$ cat src/rtl/register_bank.sv
// register_bank: DEPTH x WIDTH register file for the 8-bit CPU datapath.
// It has one write port that can LOAD, INC, DEC or SHL the addressed register
// in place, and two independent combinational read ports. The carry and zero
// flags of the last accepted write are held in registers.
module register_bank #(
  parameter int WIDTH      = 8,
  parameter int DEPTH      = 4,
  parameter int ADDR_WIDTH = $clog2(DEPTH),
  parameter int BYPASS     = 1,
  parameter int ZERO_REG   = 0
) (
  input  logic                  clock,
  input  logic                  clear,
  input  logic                  write_enable,
  input  logic [ADDR_WIDTH-1:0] write_address,
  input  logic [1:0]            write_op,
  input  logic [WIDTH-1:0]      write_data,
  input  logic [ADDR_WIDTH-1:0] read_address_a,
  output logic [WIDTH-1:0]      read_data_a,
  input  logic [ADDR_WIDTH-1:0] read_address_b,
  output logic [WIDTH-1:0]      read_data_b,
  output logic                  carry_out,
  output logic                  zero_out
);

  localparam logic [1:0] OP_LOAD = 2'b00;
  localparam logic [1:0] OP_INC  = 2'b01;
  localparam logic [1:0] OP_DEC  = 2'b10;
  localparam logic [1:0] OP_SHL  = 2'b11;

  localparam logic [WIDTH-1:0] ONE = WIDTH'(1);

  // One extra bit, so that DEPTH == 2**ADDR_WIDTH still compares correctly
  localparam logic [ADDR_WIDTH:0] DEPTH_LIMIT = (ADDR_WIDTH + 1)'(DEPTH);

  logic [WIDTH-1:0] regs [DEPTH];

  logic             write_accept;
  logic [WIDTH-1:0] old_value;
  logic [WIDTH-1:0] write_value;
  logic             write_carry;

  // An address names a real register only if it is below DEPTH (DEPTH need not be 2**N)
  function automatic logic addr_in_range(input logic [ADDR_WIDTH-1:0] addr);
    return ({1'b0, addr} < DEPTH_LIMIT);
  endfunction

  // Readable and writable: in range, and not the hard-wired zero register
  function automatic logic addr_live(input logic [ADDR_WIDTH-1:0] addr);
    return addr_in_range(addr) && !((ZERO_REG != 0) && (addr == '0));
  endfunction

  // Result of an in-place op: {carry, new value}. The carry means wrap for INC,
  // borrow for DEC and the shifted-out MSB for SHL. LOAD clears the carry.
  function automatic logic [WIDTH:0] op_result(input logic [WIDTH-1:0] q,
                                               input logic [1:0]       op,
                                               input logic [WIDTH-1:0] data);
    logic [WIDTH:0] res;
    case (op)
      OP_LOAD: res = {1'b0, data};
      OP_INC:  res = {(&q), q + ONE};
      OP_DEC:  res = {~(|q), q - ONE};
      OP_SHL:  res = {q[WIDTH-1], q[WIDTH-2:0], data[0]};
      default: res = {1'b0, data};
    endcase
    return res;
  endfunction

  // Decide whether this edge performs a write, and compute its next-state value
  always_comb begin
    write_accept = write_enable && !clear && addr_live(write_address);
    old_value    = '0;
    if (addr_in_range(write_address)) begin
      old_value = regs[write_address];
    end
    {write_carry, write_value} = op_result(old_value, write_op, write_data);
  end

  // Storage and flags: clear zeroes everything, and an accepted write updates
  // only the addressed register
  always_ff @(posedge clock) begin
    if (clear) begin
      for (int i = 0; i < DEPTH; i++) begin
        regs[i] <= '0;
      end
      carry_out <= 1'b0;
      zero_out  <= 1'b0;
    end else if (write_accept) begin
      regs[write_address] <= write_value;
      carry_out           <= write_carry;
      zero_out            <= (write_value == '0);
    end
  end

  // Read port A: dead addresses read 0; optionally forward the value being written
  always_comb begin
    read_data_a = '0;
    if (addr_live(read_address_a)) begin
      if ((BYPASS != 0) && write_accept && (read_address_a == write_address)) begin
        read_data_a = write_value;
      end else begin
        read_data_a = regs[read_address_a];
      end
    end
  end

  // Read port B: identical selection rules to port A
  always_comb begin
    read_data_b = '0;
    if (addr_live(read_address_b)) begin
      if ((BYPASS != 0) && write_accept && (read_address_b == write_address)) begin
        read_data_b = write_value;
      end else begin
        read_data_b = regs[read_address_b];
      end
    end
  end

endmodule

$ cat config.mk
export PLATFORM = asap7
export DESIGN_NAME = register_bank
export DESIGN_NICKNAME = d
export VERILOG_FILES = /design/src/rtl/register_bank.sv
export SDC_FILE = /design/constraint.sdc
export NUM_CORES = 1
export LEC_CHECK = 0
export BUFFER_PORTS_ARGS = -buffer_cell BUFx2_ASAP7_75t_R
export CELL_PAD_IN_SITES_DETAIL_PLACEMENT = 2
export CELL_PAD_IN_SITES_GLOBAL_PLACEMENT = 2
export CORE_MARGIN = 1.2
export CORE_UTILIZATION = 38
export CORNER = BC
export CTS_BUF_LIST = BUFx8_ASAP7_75t_R
export CTS_CLUSTER_SIZE = 30
export DETAILED_ROUTE_END_ITERATION = 10
export GPL_TIMING_DRIVEN = 0
export PLACE_DENSITY = 0.79
export SYNTH_ARGS = -nofsm -noshare
export SYNTH_HDL_FRONTEND = slang
export SYNTH_SLANG_ARGS = --single-unit
$ cat constraint.sdc
# times in ps, capacitances in fF
create_clock -name clock -period 350 [get_ports clock]
set_input_delay 0 -clock clock [delete_from_list [all_inputs] [get_ports clock]]
set_output_delay 0 -clock clock [all_outputs]
set_load 2 [all_outputs]
==> flow_summary_export.csv <==
group,metric,value,unit
global_routing,grt_pass1_vias,3907,
timing,min_period,331,ps
power,p_per_area,9420,nW/um2
drt,drt.antenna.violating_nets,0,
yosys,synth_top_area_cell,"DFFHQNx1",
clocking,insertion_delay,37,ps
yosys,syn_area,44.7,um2
yosys,synthDistinctLibCells,37,
floorplanning,fp.dieH,13.3,um
yosys,post-synth-top-count-cell,"NAND2x1",
power,p_comb_share,36.9,%
power,ir_worst_vdd,3.34,mV
power,seqPwrFrac,34.2,%
drt,first_pass_iters,4,
setup_path,cp_top_family,"compound AO/OA/AOI/OAI gates",
setup_path,worstPathMaxFanout,7,
clocking,cts_buffers,5,
setup_path,worstSetupPathType,"flip-flop to primary output",
yosys,synthTopCellsByArea,"DFFHQNx1, OA211x2, NAND2x1",
yosys,yosys_warnings,1,
floorplanning,io_pins,37,
setup_path,crit_buf_inv,1,
clocking,htree_levels,2,
drt,drc,0,
timing,fin_skew,2.48,ps
yosys,synth_top_area_share,22.2,%
timing,tightest_slew,63.3,ps
yosys,ys_seq_area_share,22.2,%
placement,gp_congestion,0.594,
floorplanning,num_rows,39,
floorplanning,dieArea,176,um2
drt,via_count,4135,
setup_path,cp.arrival,331,ps
placement,portBuffers,32,
timing,hold_viol_final,0,
job,cap_violations,0,
layout,drive_gt1_share,38.3,%
power,switching_power,161,uW
timing,min_period_over_period,94.6,%
clocking,clkSinkCount,34,
drt,first_iter_violations,94,
setup_path,worstPathCellList,"NAND2x1 -> OA211x2 -> OR4x1 -> AO21x2 -> OR3x1 -> AND3x1 -> OR3x1 -> AO221x1 -> OA21x2 -> BUFx2",
setup_path,crit_path_end_kind,"primary output",
setup_path,path_common_cell,"OR3x1",
layout,nets,465,
clocking,cts_buffer_depth,2,
clocking,cts_setup_buffers,0,
timing,setup_viol_count_final,0,
placement,place_hpwl,1080,um
hold_path,hold_class,"input port to flip-flop",
yosys,synth_seq_cells,34,
floorplanning,initial_core_util,39.3,%
layout,diodes,0,
timing,final.setup.tns,0,ps
clocking,cts-root-buf,"BUFx8",
global_routing,grt-ovfl-total,0,
yosys,avgSynthCellArea,0.111,um2
timing,slew_violations,0,
yosys,ys_top_cells_by_count,"NAND2x1, OA211x2, INVx1",
yosys,async_reset_ff_share,0,%
power,swShare,33.6,%
drt,routed_via_density,7.88,
setup_path,worstPathRequired,350,ps
global_routing,grt_max_degree,12,
layout,flow.area_growth_from_synthesis,13.8,%
clocking,tritoncts,"built",
outcome,status,"finished, final reports clean",
floorplanning,fp.dieW,13.3,um
timing,slew-limit-headroom,80.2,%
clocking,clkTransAtPathRegs,12,ps
global_routing,grt_first_pass_wirelength,2120,um
timing,rsz0062_at_grt,"false",
yosys,syn_inst,402,
floorplanning,core-area,114,um2
power,pwr-share-clk,28.9,%
global_routing,grt_usage,9.45,%
layout,utilization,44.8,%
yosys,synth_ff_type,"DFFHQNx1",
setup_path,critical-path-max-stage-delay,52,ps
drt,wl,1400,um
yosys,synth_nets,421,
timing,max_freq,3020,MHz
setup_path,slowest_stage,"DFFHQNx1",
power,p_leak,34.1,nW
setup_path,crit_path_start_kind,"flip-flop",
drt,wl_per_cell,2.66,um
power,p_int,319,uW
final cells by class:
class,count,area [um2]
Fill cell,823,62.8
Multi-Input combinational cell,302,31.2
Sequential cell,34,9.91
Timing Repair Buffer,37,2.70
Tap cell,78,2.27
Inverter,43,1.90
Buffer,23,1.78
Clock buffer,6,1.05
Clock inverter,2,0.146
kinds of logic after synthesis:
logic type                 count (synthesis)  synth area share [%]
DFF                                       34                  22.2
and+or+nand+nor                          152                  30.6
AOI/OAI and AO/OA                        141                  35.9
adders and majority gates                  1                 0.293
xor gates and xnor gates                   8                  2.87
buffers and inverters                     66                  8.21
layout by cell type, fill, tap and decap left out, types with 2 or more instances in the layout:
cell type and instances:
AND2x2 8, AND3x1 23, AO21x1 25, AO21x2 2, AO221x1 3, AO22x1 6, AO32x1 5, AOI21x1 4
AOI22x1 2, BUFx2 57, BUFx3 2, BUFx8 6, DFFHQNx1 34, INVx1 42, INVx3 2, NAND2x1 52
NOR2x1 15, NOR3x1 3, OA211x2 49, OA21x2 25, OAI21x1 13, OR2x2 5, OR3x1 38, OR4x1 3
OR5x1 3, XNOR2x2 4, XOR2x2 4
power by group through the flow:
| stage | clock, mW | sequential, mW | combinational, mW |
|---|---|---|---|
| floorplan | 0 | 0.167 | 0.140 |
| global placement | 0 | 0.168 | 0.173 |
| detailed placement | 0 | 0.169 | 0.175 |
| CTS | 0.139 | 0.164 | 0.177 |
| global route | 0.143 | 0.165 | 0.184 |
| finish | 0.138 | 0.164 | 0.177 |
flip-flops by register name, summed over array words and instances, names as in the netlist:
signal,count
carry_out,1
regs,32
zero_out,1
what timing repair did:
action	CTS	global route
hold endpoints to repair	8	0
resized for setup	0	0
hold buffers	5	0
tightest hold or removal path, stage by stage:
cell and delay, ps:
BUFx2 11, AO32x1 16, NOR3x1 14, OAI21x1 7
layer usage:
metal  vias to the layer above  track usage [%]  wire length (um)
M1                        1536                -                 -
M2                        2360             22.0               571
M3                         217             19.8               697
M4                          22             1.89               103
M5                           0             1.72                23
M6                           0                0                 0
M7                           -                0                 0
through the flow:
| stage | cell area, um2 | hold WS (ps) | total power [mW] | setup slack (ps) | std cells |
|---|---|---|---|---|---|
| CTS | 50.9 | 0.417 | 0.480 | 19.2 | 525 |
| detailed placement | 49.4 | 27.3 | 0.344 | 60.5 | 512 |
| floorplan | 44.7 | 5.62 | 0.307 | 86.8 | 402 |
| global route | 50.9 | 1.02 | 0.492 | 8.78 | 525 |
| finish | 50.9 | 0.576 | 0.480 | 19.1 | 525 |
| global placement | 49.4 | 27.1 | 0.341 | 62.4 | 512 |
worst paths after layout:
check,cells past startpoint,startpoint,endpoint,slack [ps]
max,10,regs[1][0]$_SDFFCE_PN0P_,read_data_b[7],19
min,4,write_data[2],regs[2][2]$_SDFFCE_PN0P_,0.6
max reg2reg,10,regs[1][3]$_SDFFCE_PN0P_,zero_out$_SDFFE_PP0P_,65
min reg2reg,2,regs[2][2]$_SDFFCE_PN0P_,regs[2][2]$_SDFFCE_PN0P_,43
(Power assumes the default switching activity.)
